$ cat src/rtl/lift_call_scheduler.sv
`default_nettype none
// ============================================================================
// Module      : lift_call_scheduler
// Description : SCAN call scheduler for a 3-floor elevator. It latches button
//               edges into a pending set and dispatches one target at a time on
//               a one-hot call bus. Each request is retired once the car has
//               arrived and its door cycle has finished, or the serve timeout
//               has expired.
//               Optional travel watchdog: define LIFT_SCHED_WDOG_EN.
// Revision    : 1.0 - initial release
// ============================================================================
module lift_call_scheduler #(
  parameter int SERVE_TIMEOUT = 8,
  parameter int WDOG_CYCLES   = 32
) (
  input  logic       clk,
  input  logic       reset_n,
  input  logic [2:0] btn,
  input  logic [2:0] lift_state,
  output logic [2:0] call,
  output logic [2:0] pending,
  output logic [1:0] target,
  output logic       busy,
  output logic       dir_up,
  output logic       fault
);

  localparam int             c_SCNT_W     = $clog2(SERVE_TIMEOUT + 1);
  localparam logic [c_SCNT_W-1:0] c_SERVE_LAST = c_SCNT_W'(SERVE_TIMEOUT - 1);
  localparam logic [2:0]     c_LS_DOORS   = 3'd5;

  typedef enum logic [1:0] {
    S_IDLE   = 2'd0,
    S_TRAVEL = 2'd1,
    S_SERVE  = 2'd2
  } state_t;

  state_t              r_state, w_state_nxt;
  logic [2:0]          r_btn_prev;
  logic [2:0]          r_pending, w_pending_nxt;
  logic [1:0]          r_last_floor, w_last_floor_nxt;
  logic [1:0]          r_target, w_target_nxt;
  logic [2:0]          r_call, w_call_nxt;
  logic                r_busy, w_busy_nxt;
  logic                r_dir_up, w_dir_up_nxt;
  logic [c_SCNT_W-1:0] r_serve_cnt, w_serve_cnt_nxt;
  logic                r_door_seen, w_door_seen_nxt;
  logic [2:0]          w_btn_rise;
  logic [2:0]          w_clr;

  // SCAN selection results
  logic                w_above_ok, w_below_ok;
  logic [1:0]          w_above, w_below;
  logic [1:0]          w_sel_floor;
  logic                w_sel_dir;

`ifdef LIFT_SCHED_WDOG_EN
  localparam int                  c_WCNT_W    = $clog2(WDOG_CYCLES + 1);
  localparam logic [c_WCNT_W-1:0] c_WDOG_LAST = c_WCNT_W'(WDOG_CYCLES - 1);
  logic [c_WCNT_W-1:0] r_wdog_cnt, w_wdog_cnt_nxt;
  logic                r_fault, w_fault_nxt;
`endif

  function automatic logic [2:0] onehot3(input logic [1:0] f);
    onehot3 = 3'b001 << f;
  endfunction

  // Nearest pending floor above and below the last known floor
  always_comb begin
    w_above_ok  = 1'b0;
    w_above     = r_last_floor;
    w_below_ok  = 1'b0;
    w_below     = r_last_floor;
    w_sel_floor = r_last_floor;
    w_sel_dir   = r_dir_up;
    case (r_last_floor)
      2'd0: begin
        if (r_pending[1]) begin
          w_above_ok = 1'b1; w_above = 2'd1;
        end else if (r_pending[2]) begin
          w_above_ok = 1'b1; w_above = 2'd2;
        end
      end
      2'd1: begin
        if (r_pending[2]) begin
          w_above_ok = 1'b1; w_above = 2'd2;
        end
        if (r_pending[0]) begin
          w_below_ok = 1'b1; w_below = 2'd0;
        end
      end
      default: begin
        if (r_pending[1]) begin
          w_below_ok = 1'b1; w_below = 2'd1;
        end else if (r_pending[0]) begin
          w_below_ok = 1'b1; w_below = 2'd0;
        end
      end
    endcase
    // Keep direction while requests lie ahead, otherwise reverse.
    // With nothing ahead or behind, the only request is the last floor itself
    // (car has left it), so it is dispatched in place.
    if (r_dir_up) begin
      if (w_above_ok) begin
        w_sel_floor = w_above;
      end else if (w_below_ok) begin
        w_sel_floor = w_below; w_sel_dir = 1'b0;
      end
    end else begin
      if (w_below_ok) begin
        w_sel_floor = w_below;
      end else if (w_above_ok) begin
        w_sel_floor = w_above; w_sel_dir = 1'b1;
      end
    end
  end

  // Next-state and output decode for the IDLE/TRAVEL/SERVE controller
  always_comb begin
    w_btn_rise       = btn & ~r_btn_prev;
    w_clr            = 3'b000;
    w_state_nxt      = r_state;
    w_target_nxt     = r_target;
    w_call_nxt       = r_call;
    w_busy_nxt       = r_busy;
    w_dir_up_nxt     = r_dir_up;
    w_serve_cnt_nxt  = r_serve_cnt;
    w_door_seen_nxt  = r_door_seen;
    w_last_floor_nxt = (lift_state <= 3'd2) ? lift_state[1:0] : r_last_floor;
`ifdef LIFT_SCHED_WDOG_EN
    w_wdog_cnt_nxt   = r_wdog_cnt;
    w_fault_nxt      = r_fault;
`endif
    case (r_state)
      S_IDLE: begin
        if (|(r_pending & onehot3(r_last_floor)) &&
            (lift_state == {1'b0, r_last_floor})) begin
          // Car is already standing at the requested floor
          w_clr = onehot3(r_last_floor);
        end else if (r_pending != 3'b000) begin
          w_target_nxt   = w_sel_floor;
          w_dir_up_nxt   = w_sel_dir;
          w_call_nxt     = onehot3(w_sel_floor);
          w_busy_nxt     = 1'b1;
          w_state_nxt    = S_TRAVEL;
`ifdef LIFT_SCHED_WDOG_EN
          w_wdog_cnt_nxt = '0;
`endif
        end
      end
      S_TRAVEL: begin
        if ((lift_state == {1'b0, r_target}) || (lift_state == c_LS_DOORS)) begin
          w_call_nxt      = 3'b000;
          w_state_nxt     = S_SERVE;
          w_serve_cnt_nxt = '0;
          w_door_seen_nxt = 1'b0;
`ifdef LIFT_SCHED_WDOG_EN
        end else if (r_wdog_cnt == c_WDOG_LAST) begin
          // Give up on this trip; pending bit stays set so it is retried
          w_fault_nxt = 1'b1;
          w_call_nxt  = 3'b000;
          w_busy_nxt  = 1'b0;
          w_state_nxt = S_IDLE;
        end else begin
          w_wdog_cnt_nxt = r_wdog_cnt + 1'b1;
`endif
        end
      end
      S_SERVE: begin
        // Codes 6/7 are not a valid "doors closed" indication
        if ((r_door_seen && (lift_state < c_LS_DOORS)) ||
            (r_serve_cnt == c_SERVE_LAST)) begin
          w_clr       = onehot3(r_target);
          w_busy_nxt  = 1'b0;
          w_state_nxt = S_IDLE;
        end else begin
          w_serve_cnt_nxt = r_serve_cnt + 1'b1;
          if (lift_state == c_LS_DOORS) w_door_seen_nxt = 1'b1;
        end
      end
      default: begin
        w_call_nxt  = 3'b000;
        w_busy_nxt  = 1'b0;
        w_state_nxt = S_IDLE;
      end
    endcase
    // Clear beats a same-cycle new press: that request is treated as served
    w_pending_nxt = (r_pending | w_btn_rise) & ~w_clr;
  end

  // State and output registers with asynchronous active-low reset
  always_ff @(posedge clk or negedge reset_n) begin
    if (!reset_n) begin
      r_state      <= S_IDLE;
      r_btn_prev   <= 3'b000;
      r_pending    <= 3'b000;
      r_last_floor <= 2'd0;
      r_target     <= 2'd0;
      r_call       <= 3'b000;
      r_busy       <= 1'b0;
      r_dir_up     <= 1'b1;
      r_serve_cnt  <= '0;
      r_door_seen  <= 1'b0;
`ifdef LIFT_SCHED_WDOG_EN
      r_wdog_cnt   <= '0;
      r_fault      <= 1'b0;
`endif
    end else begin
      r_state      <= w_state_nxt;
      r_btn_prev   <= btn;
      r_pending    <= w_pending_nxt;
      r_last_floor <= w_last_floor_nxt;
      r_target     <= w_target_nxt;
      r_call       <= w_call_nxt;
      r_busy       <= w_busy_nxt;
      r_dir_up     <= w_dir_up_nxt;
      r_serve_cnt  <= w_serve_cnt_nxt;
      r_door_seen  <= w_door_seen_nxt;
`ifdef LIFT_SCHED_WDOG_EN
      r_wdog_cnt   <= w_wdog_cnt_nxt;
      r_fault      <= w_fault_nxt;
`endif
    end
  end

  assign call    = r_call;
  assign pending = r_pending;
  assign target  = r_target;
  assign busy    = r_busy;
  assign dir_up  = r_dir_up;
`ifdef LIFT_SCHED_WDOG_EN
  assign fault   = r_fault;
`else
  assign fault   = 1'b0;
`endif

endmodule
`default_nettype wire

$ cat config.mk
export PLATFORM = asap7
export DESIGN_NAME = lift_call_scheduler
export DESIGN_NICKNAME = d
export VERILOG_FILES = /design/src/rtl/lift_call_scheduler.sv
export SDC_FILE = /design/constraint.sdc
export NUM_CORES = 1
export LEC_CHECK = 0
export BUFFER_PORTS_ARGS = -buffer_cell BUFx4_ASAP7_75t_R
export CAP_MARGIN = 0
export CORE_MARGIN = 1.5
export CORE_UTILIZATION = 25
export CORNER = TC
export CTS_CLUSTER_SIZE = 25
export DETAILED_ROUTE_END_ITERATION = 16
export PLACE_DENSITY = 0.47
export RECOVER_POWER = 50
export SLEW_MARGIN = 20
export SYNTH_ARGS = -nofsm -noshare
export SYNTH_HDL_FRONTEND = slang
export SYNTH_SLANG_ARGS = --single-unit
$ cat constraint.sdc
# times in ps, capacitances in fF
create_clock -name clk -period 740 [get_ports clk]
set_input_delay 111 -clock clk [delete_from_list [all_inputs] [get_ports clk]]
set_output_delay 111 -clock clk [all_outputs]
set_load 2 [all_outputs]
==> results of run 1 <==
[cell usage after synthesis (2+ instances only)]
cell         instances  area share
OA211x2              8       0.048
AND4x1               2       0.010
AO21x1              11       0.049
DFFASRHQNx1         22        0.42
XOR2x2               2       0.016
OR2x2                3       0.013
AO32x1               2       0.012
OR4x1                3       0.016
AND2x2               2      0.0089
BUFx6f               4       0.030
BUFx2                2      0.0074
NAND2x1              8       0.036
OA21x2               8       0.042
AND3x1               3       0.013
OAI21x1              5       0.030
INVx1               20       0.045
AOI21x1              4       0.024
INVx2                2      0.0059
OR3x1                9       0.040
BUFx3                3       0.013
NOR2x1               5       0.022
[flip-flops by register name, indices dropped and copies added, names as in the netlist]
signal / cells
r_door_seen: 1
dir_up: 1
r_serve_cnt: 4
pending: 3
r_last_floor: 2
r_btn_prev: 3
busy: 1
call: 3
target: 2
r_state: 2
[worst register-to-register path, stage by stage (launching register included)]
cell and delay, ps:
DFFASRHQNx1 103, XOR2x2 49, AND3x1 24, OA21x2 38, OA21x2 30, AO32x2 27
[layout make-up]
class,instances,area share
multi-input cells,87,0.392
well taps,64,0.0794
flip-flops and latches,22,0.355
clock buffers,4,0.0167
tie cells,23,0.0428
repair buffers,17,0.0725
inverters,22,0.0422
[metrics by stage]
stage | area (sq um) | total power, W | hold WS [ps] | cells | setup WS (ps)
after floorplan | 20.5 | 0.000124 | 52.6 | 163 | 446
after detailed placement | 23.2 | 0.000139 | 56.9 | 235 | 422
after CTS | 23.5 | 0.000158 | 54.9 | 239 | 424
after global placement | 23.2 | 0.000139 | 56.9 | 235 | 423
after global routing | 23.5 | 0.000165 | 58.1 | 239 | 416
final | 23.5 | 0.000157 | 54.8 | 239 | 427
[routing by layer]
layer,global-route usage,part of all wire
M7,0,0
M6,0,0
M5,0.0110,0.021
M4,0.0148,0.077
M3,0.0609,0.43
M2,0.0943,0.47
[worst paths after layout]
check	start	endpoint	slack, ps	depth (start not counted)
min in group asynchronous	reset_n	r_btn_prev[0]$_DFF_PN0_	69	1
max in group asynchronous	reset_n	dir_up$_DFFE_PN1P_	620	1
worst max register to register	r_last_floor[0]$_DFFE_PN0P_	call[1]$_DFFE_PN0P_	458	5
worst min-delay path	r_serve_cnt[3]$_DFFE_PN0P_	r_serve_cnt[3]$_DFFE_PN0P_	55	1
worst max-delay path	pending[0]$_DFF_PN0_	pending[0]	427	2
worst min register to register	r_serve_cnt[3]$_DFFE_PN0P_	r_serve_cnt[3]$_DFFE_PN0P_	55	1
[power breakdown]
| part | total (W) | internal, W | switching (W) |
|---|---|---|---|
| Sequential | 0.0000614 | 0.0000463 | 0.0000152 |
| Clock | 0.0000200 | 0.00000873 | 0.0000112 |
| Combinational | 0.0000752 | 0.0000384 | 0.0000369 |
| Total | 0.000157 | 0.0000934 | 0.0000633 |
[kinds of logic after synthesis]
| kind of cell | Yosys count | synth area share |
|---|---|---|
| DFF | 22 | 0.425 |
| buffers and inverters | 31 | 0.101 |
| other | 2 | 0.00446 |
| xor gates and xnor gates | 4 | 0.0334 |
| AOI/OAI and AO/OA | 44 | 0.249 |
| and+or+nand+nor | 39 | 0.187 |
==> qor.yml, run 1 <==
cpMaxStageDelayCell: "DFFASRHQNx1"
cpLargestDelayFamily: "flip-flops"
gp_congestion: 0.502
cts_setup_buffers: 0
tritoncts: "built"
clkLatencyLatePin_ps: 49
port_buffers: 17
area_growth_pct: 19.8
tightest_slew_ps: 103
cts_resized: 0
max_stage_delay_ps: 87
setup_viol: 0
fmax_mhz: 3190
synth_ff_type: "DFFASRHQNx1"
coreArea_sq_um: 76.0
ys_ff_latch: 22
hp-class: "flop to flop"
layout_common_cells: "22 x DFFASRHQNx1, 22 x TIEHIx1, 20 x INVx1"
fin_crit_sh: 0.423
cp.arrival_ps: 202
drt-m2-wl_um: 183
drt-total-wl_um: 388
clkTransAtPathRegs_ps: 39
path_max_fanout: 7
slew_headroom: 0.679
yosysUniqueCellTypes: 35
p_per_area_nw_per_um2: 6660
cts_buffers: 3
grt.total_usage: 0.0366
max-vdd-ir-drop_mv: 1.18
nNetsFinal: 184
synth.avg_cell_area_sq_um: 0.138
firstDrtPassIters: 2
drc: 0
drive_gt1_frac: 0.291
wl_per_cell_um: 1.62
hold_violations: 0
cts_hold_buf: 0
critPathCaptureType: "output pin"
grt_pass1_vias: 1304
root_buffer: "BUFx2"
syn_inst: 142
synth_area_sq_um: 19.6
slew_viol_final: 0
n_fill_cell: 397
cp_cell_sequence: "INVx1 > BUFx4"
fin_setup_tns_ps: 0
synth_warnings: 1
max_cap_viol_count: 0
finalClockSkew_ps: 4.29
cts.path.max_buffers: 2
timing.critical_path.buf_inv: 2
m4_length_um: 30
critPathKind: "flop to output pin"
final_core_util: 0.309
async_reset_ff_frac: 1.00
h-tree-depth: 1
ant_nets: 0
grt_pass1_wl_um: 650
p_leak_nw: 15.7
detailed_place_hpwl_um: 299
crit_required_ps: 629
initial_core_util: 0.258
status: "finished, final reports clean"
rsz0062_at_grt: "false"
vias_per_cell: 5.68
cts.sinks: 22
fp-row-count: 32
cp-start-kind: "flop"
drtIter0Drc: 65
wl_m3_um: 166
io_pins: 19
num_vias: 1358
layout_min_cycle_time_ps: 313
grt_max_degree: 23
regArea_sq_um: 8.34
die_area_sq_um: 141
grt_overflow: 0
yosysSeqAreaShare: 0.425
multi_input_area_sq_um: 9.21
die_y_um: 11.9
die_x_um: 11.9
diodes: 0
Note: power is estimated with default switching activity, not from simulation.
==> inputs of run 2 (changes only) <==
- PLACE_DENSITY: 0.47 -> 0.48
- clock period: 740 -> 250 ps (I/O delays scaled with it)
==> run 2 against run 1 <==
Net effect:
- die area unchanged
- combinational power increased to 3.8 times the previous value
- global-route usage increased by 0.085 points
- first-iteration DRC count decreased by 14%
- largest power group unchanged
- cell area increased by 9.8%
- power increased to 3.2 times the previous value
==> qor.yml, run 2 (synthesized netlist as in run 1, its figures left out) <==
fin_setup_tns_ps: 0  # unchanged
m4_length_um: 25  # -17%
largest-register: "r_serve_cnt"
tritoncts: "built"
critPathMostFrequentCell: "OA21x2"
slew_headroom: 0.681  # +0.00158
ant_nets: 0  # unchanged
largest_reg_flops: 4  # unchanged
p_clk_frac: 0.116  # -0.012
n_fill_cell: 390  # -1.8%
setup_viol: 0  # unchanged
drtIter0Drc: 56  # -14%
cp-start-kind: "flop"
cpMaxStageDelayCell: "DFFASRHQNx1"
path_max_fanout: 5  # -2
hold_violations: 0  # unchanged
max_stage_delay_ps: 78  # -9 ps
diodes: 0  # unchanged
gp_congestion: 0.499  # -0.52%
hp-class: "primary input to flop"
root_buffer: "BUFx2"
slew_viol_final: 0  # unchanged
area_growth_pct: 31.6
p_per_area_nw_per_um2: 19700  # +200%
drive_gt1_frac: 0.388  # +0.0966
cp_cell_sequence: "XOR2x2 > AND3x1 > OA21x2 > OA21x2 > AO32x2"
die_area_sq_um: 141  # unchanged
drt-m2-wl_um: 191  # +4.4%
grt_pass1_wl_um: 664  # +2.2%
top_layer: "M5"
critPathKind: "flop to flop"
wl_per_cell_um: 1.54  # -5.2%
vias_per_cell: 5.65  # -0.51%
intPower_w: 0.000311  # +230%
power_switching_share: 0.388  # -0.0160
h-tree-depth: 1  # unchanged
layout_common_cells: "22 x DFFASRHQNx1, 22 x TIEHIx1, 20 x INVx1, 20 x BUFx3, 16 x BUFx4"
cts.path.max_buffers: 2  # unchanged
cts.sinks: 22  # unchanged
drt-total-wl_um: 408  # +5.2%
grt_max_degree: 23  # unchanged
layoutNonFillerInstCount: 265  # +11%
grt_overflow: 0  # unchanged
firstDrtPassIters: 2  # unchanged
detailed_place_hpwl_um: 318  # +6.2%
fin_crit_sh: 0.993
cts_buffers: 3  # unchanged
critPathCaptureType: "flop"
nNetsFinal: 210  # +14%
place_inst: 253  # +7.7%
p_leak_nw: 19.2  # +22%
final_core_util: 0.340  # +0.0303
rsz0062_at_grt: "true"
finalClockSkew_ps: 4.07  # -0.229 ps
max_cap_viol_count: 0  # unchanged
layout_min_cycle_time_ps: 248
drc: 0  # unchanged
clkTransAtPathRegs_ps: 39  # about the same
fmax_mhz: 4030
grt.total_usage: 0.0375  # +0.000847
p_total_w: 0.000508  # +220%
port_buffers: 17  # unchanged
num_vias: 1498  # +10%
cp.arrival_ps: 285  # +83 ps
fp-row-count: 32  # unchanged
wl_m3_um: 180  # +8.4%
combPwrFrac: 0.567  # +0.087
max-vdd-ir-drop_mv: 3.21  # +170%
status: "finished, final reports clean"
coreArea_sq_um: 76.0  # unchanged
grt_pass1_vias: 1364  # +4.6%
crit_required_ps: 287  # -342 ps
die_y_um: 11.9  # unchanged
tightest_slew_ps: 102  # -0.506 ps
io_pins: 19  # unchanged
p_sw_w: 0.000197  # +210%
seqPwrFrac: 0.317  # -0.075
initial_core_util: 0.258  # unchanged
clkLatencyLatePin_ps: 49  # about the same
die_x_um: 11.9  # unchanged
-- run 2: cell count changes in the layout (fill, tap and decap cells not counted) --
cell / before / now
BUFx2: 4 / 8
OA21x2: 8 / 9
BUFx3: 0 / 20
BUFx6f: 0 / 1
AO22x1: 1 / 0
AO22x2: 0 / 1
-- run 2: critical path, delay by kind of cell (launching register included) --
| family | cells | cell delay (ps) |
|---|---|---|
| flip-flops | 1 | 78 |
| AND/OR/NAND/NOR | 1 | 29 |
| XOR/XNOR | 1 | 40 |
| AO/OA/AOI/OAI | 3 | 89 |
-- run 2: routing by layer --
layer	up-vias	GRT usage
M7	-	0
M6	0	0
M5	0	0.0116
M4	12	0.0119
M3	59	0.0655
M2	848	0.0951
M1	579	-
-- run 2: area by class of cell --
class	count	area [sq um]	share of cell area
multi-input combinational	88	9.33	0.361
sequential	22	8.34	0.323
timing repair buffer	42	3.89	0.151
tap	64	1.87	0.0723
tie	23	1.01	0.0390
inverter	22	0.991	0.0384
clock buffer	4	0.394	0.0152
-- run 2: final timing paths --
kind / cells after the start / end / from / slack (ps)
min in group asynchronous: 2 / r_btn_prev[0]$_DFF_PN0_ / reset_n / 11
worst max-delay path: 5 / call[1]$_DFFE_PN0P_ / r_last_floor[1]$_DFFE_PN0P_ / 2
max in group asynchronous: 2 / dir_up$_DFFE_PN1P_ / reset_n / 187
worst max register to register: 5 / call[1]$_DFFE_PN0P_ / r_last_floor[1]$_DFFE_PN0P_ / 2
worst min register to register: 1 / r_serve_cnt[3]$_DFFE_PN0P_ / r_serve_cnt[3]$_DFFE_PN0P_ / 53
worst min-delay path: 2 / r_btn_prev[2]$_DFF_PN0_ / btn[2] / 7
-- run 2: power by group through the flow --
stage / sequential [W] / combinational, W / clock (W)
final: 0.000161 / 0.000288 / 0.0000590
after global routing: 0.000163 / 0.000304 / 0.0000637
after CTS: 0.000161 / 0.000284 / 0.0000610
after detailed placement: 0.000165 / 0.000281 / 0
after global placement: 0.000165 / 0.000282 / 0
after floorplan: 0.000166 / 0.000201 / 0
-- run 2: per-stage QoR --
step / area (sq um) / hold slack, ps / setup WS (ps)
after floorplan: 20.5 / 10.8 / 0.563
after global placement: 24.8 / 50.0 / -0.167
after detailed placement: 24.8 / 50.2 / -3.80
after CTS: 25.6 / 4.43 / 1.53
after global routing: 25.8 / 4.23 / -5.35
final: 25.8 / 7.03 / 1.87
-- run 2: timing repair --
item,in CTS,in global routing
hold buffers,4,0
cloned,1,0
endpoints found under the setup margin,4,6
endpoints found under the hold margin,25,0
resized for setup,0,1
setup buffers,0,3
pin swaps,2,2
==> inputs of run 3 (changes only) <==
==> constraint.sdc (replaced) <==
# times in ps, capacitances in fF
create_clock -name clk -period 250 [get_ports clk]
set_input_delay 25 -clock clk [delete_from_list [all_inputs] [get_ports clk]]
set_output_delay 25 -clock clk [all_outputs]
set_load 2 [all_outputs]
==> run 3 against run 2 <==
Net effect:
- clock skew rose by 0.72 ps
- clock power fell by 24%
- non-clock buffer count rose by 3
- critical path type unchanged
- sequential power barely moved
==> qor.yml, run 3 (synthesized netlist as in run 1, its figures left out) <==
p_per_area_nw_per_um2: 19000  # -3.7%
vias_per_cell: 5.66  # +0.11%
grt_max_degree: 22  # -4.3%
cp.arrival_ps: 285  # about the same
crit_required_ps: 287  # about the same
largest-register: "r_serve_cnt"
tightest_slew_ps: 96.3  # -5.72 ps
n_fill_cell: 407  # +4.4%
drtIter0Drc: 44  # -21%
critPathKind: "flop to flop"
slew_viol_final: 0  # unchanged
h-tree-depth: 1  # unchanged
slew_headroom: 0.699  # +0.0179
diodes: 0  # unchanged
drc: 0  # unchanged
fmax_mhz: 4030  # about the same
max-vdd-ir-drop_mv: 3.40  # +6.2%
final_core_util: 0.341  # +0.00192
die_area_sq_um: 141  # unchanged
fin_crit_sh: 0.993  # about the same
hold_violations: 0  # unchanged
rsz0062_at_grt: "true"
drive_gt1_frac: 0.399  # +0.0110
tritoncts: "built"
detailed_place_hpwl_um: 318  # about the same
initial_core_util: 0.258  # unchanged
grt_pass1_vias: 1431  # +4.9%
grt_overflow: 0  # unchanged
setup_viol: 0  # unchanged
regArea_sq_um: 8.34  # unchanged
num_vias: 1511  # +0.87%
cts.path.max_buffers: 2  # unchanged
grt_pass1_wl_um: 698  # +5.1%
layout_common_cells: "22 x DFFASRHQNx1, 22 x TIEHIx1, 20 x INVx1"
p_leak_nw: 19.2  # +0.17%
ant_nets: 0  # unchanged
die_x_um: 11.9  # unchanged
fp-row-count: 32  # unchanged
cts_buffers: 3  # unchanged
critPathCaptureType: "flop"
path_max_fanout: 6  # +1
multi_input_area_sq_um: 9.45  # +1.2%
finalClockSkew_ps: 4.78  # +0.718 ps
clkLatencyLatePin_ps: 49  # about the same
drt-total-wl_um: 426  # +4.4%
status: "finished, final reports clean"
cp-start-kind: "flop"
coreArea_sq_um: 76.0  # unchanged
area_growth_pct: 32.3
p_total_w: 0.000492  # -3.1%
wl_per_cell_um: 1.60  # +3.6%
cts.sinks: 22  # unchanged
grt.total_usage: 0.0391  # +0.00156
die_y_um: 11.9  # unchanged
max_cap_viol_count: 0  # unchanged
nNetsFinal: 213  # +1.4%
firstDrtPassIters: 2  # unchanged
clkTransAtPathRegs_ps: 40  # about the same
gp_congestion: 0.513  # +2.7%
largest_reg_flops: 4  # unchanged
root_buffer: "BUFx2"
layout_min_cycle_time_ps: 248  # +0.0938 ps
hp-class: "primary input to flop"
port_buffers: 17  # unchanged
io_pins: 19  # unchanged
## run 3: cell types whose count changed in the layout (fill, tap and decap cells not counted), sizes merged
| cell | change |
|---|---|
| BUF | +2 |
## run 3: path summary, 6_finish.rpt
kind,depth (start not counted),endpoint,slack [ps],from
max in group asynchronous,5,target[0]$_DFFE_PN0P_,168,reset_n
max reg2reg,6,pending[2]$_DFF_PN0_,2,r_last_floor[0]$_DFFE_PN0P_
min in group asynchronous,4,dir_up$_DFFE_PN1P_,9,reset_n
max,6,pending[2]$_DFF_PN0_,2,r_last_floor[0]$_DFFE_PN0P_
min reg2reg,1,r_serve_cnt[3]$_DFFE_PN0P_,54,r_serve_cnt[3]$_DFFE_PN0P_
min,3,r_last_floor[0]$_DFFE_PN0P_,2,lift_state[2]
## run 3: final cells by class
class,instances,area share
timing repair buffer,45,0.158
sequential,22,0.321
multi-input combinational,88,0.364
clock buffer,3,0.00842
tie,23,0.0387
tap,64,0.0719
inverter,22,0.0382
## run 3: power by group
| group | total, W | internal, W | switching (W) | leakage (nW) |
|---|---|---|---|---|
| Clock | 0.0000450 | 0.0000126 | 0.0000323 | 0.205 |
| Sequential | 0.000161 | 0.000137 | 0.0000240 | 3.83 |
| Combinational | 0.000286 | 0.000146 | 0.000140 | 15.2 |
| Total | 0.000492 | 0.000295 | 0.000197 | 19.2 |
## run 3: metal layers
layer	up-vias	global-route usage	wire length, um
M7	-	0	0
M6	0	0	0
M5	0	0.0119	11
M4	12	0.0122	24
M3	39	0.0724	197
M2	876	0.0946	193
M1	584	-	-
## run 3: per-stage QoR
stage | hold slack [ps] | setup TNS (ps) | instance area, sq um | setup slack (ps) | std cells
after global routing | 1.61 | -19.7 | 26.0 | -6.52 | 267
after global placement | 37.4 | -0.533 | 24.7 | -0.304 | 252
after floorplan | -1.67 | 0 | 20.5 | 0.563 | 163
after CTS | 1.39 | 0 | 25.7 | 1.26 | 266
final | 1.83 | 0 | 26.0 | 1.78 | 267
after detailed placement | 37.7 | -16.6 | 24.7 | -5.90 | 252
## run 3: worst max-delay path, stage by stage, from the launching register on
cell and delay [ps]:
DFFASRHQNx1 71, BUFx6f 24, NAND2x1 8, OA211x2 39, OA21x2 36, NAND3x1 24
OA211x2 32
## run 3: timing repair
action                                  4_1_cts  5_1_grt
hold buffers                                 10        0
resized for setup                             0        2
gates cloned                                  1        0
endpoints found under the hold margin        25        0
endpoints found under the setup margin        4        6
pin swaps                                     2        0
setup buffers                                 0        1
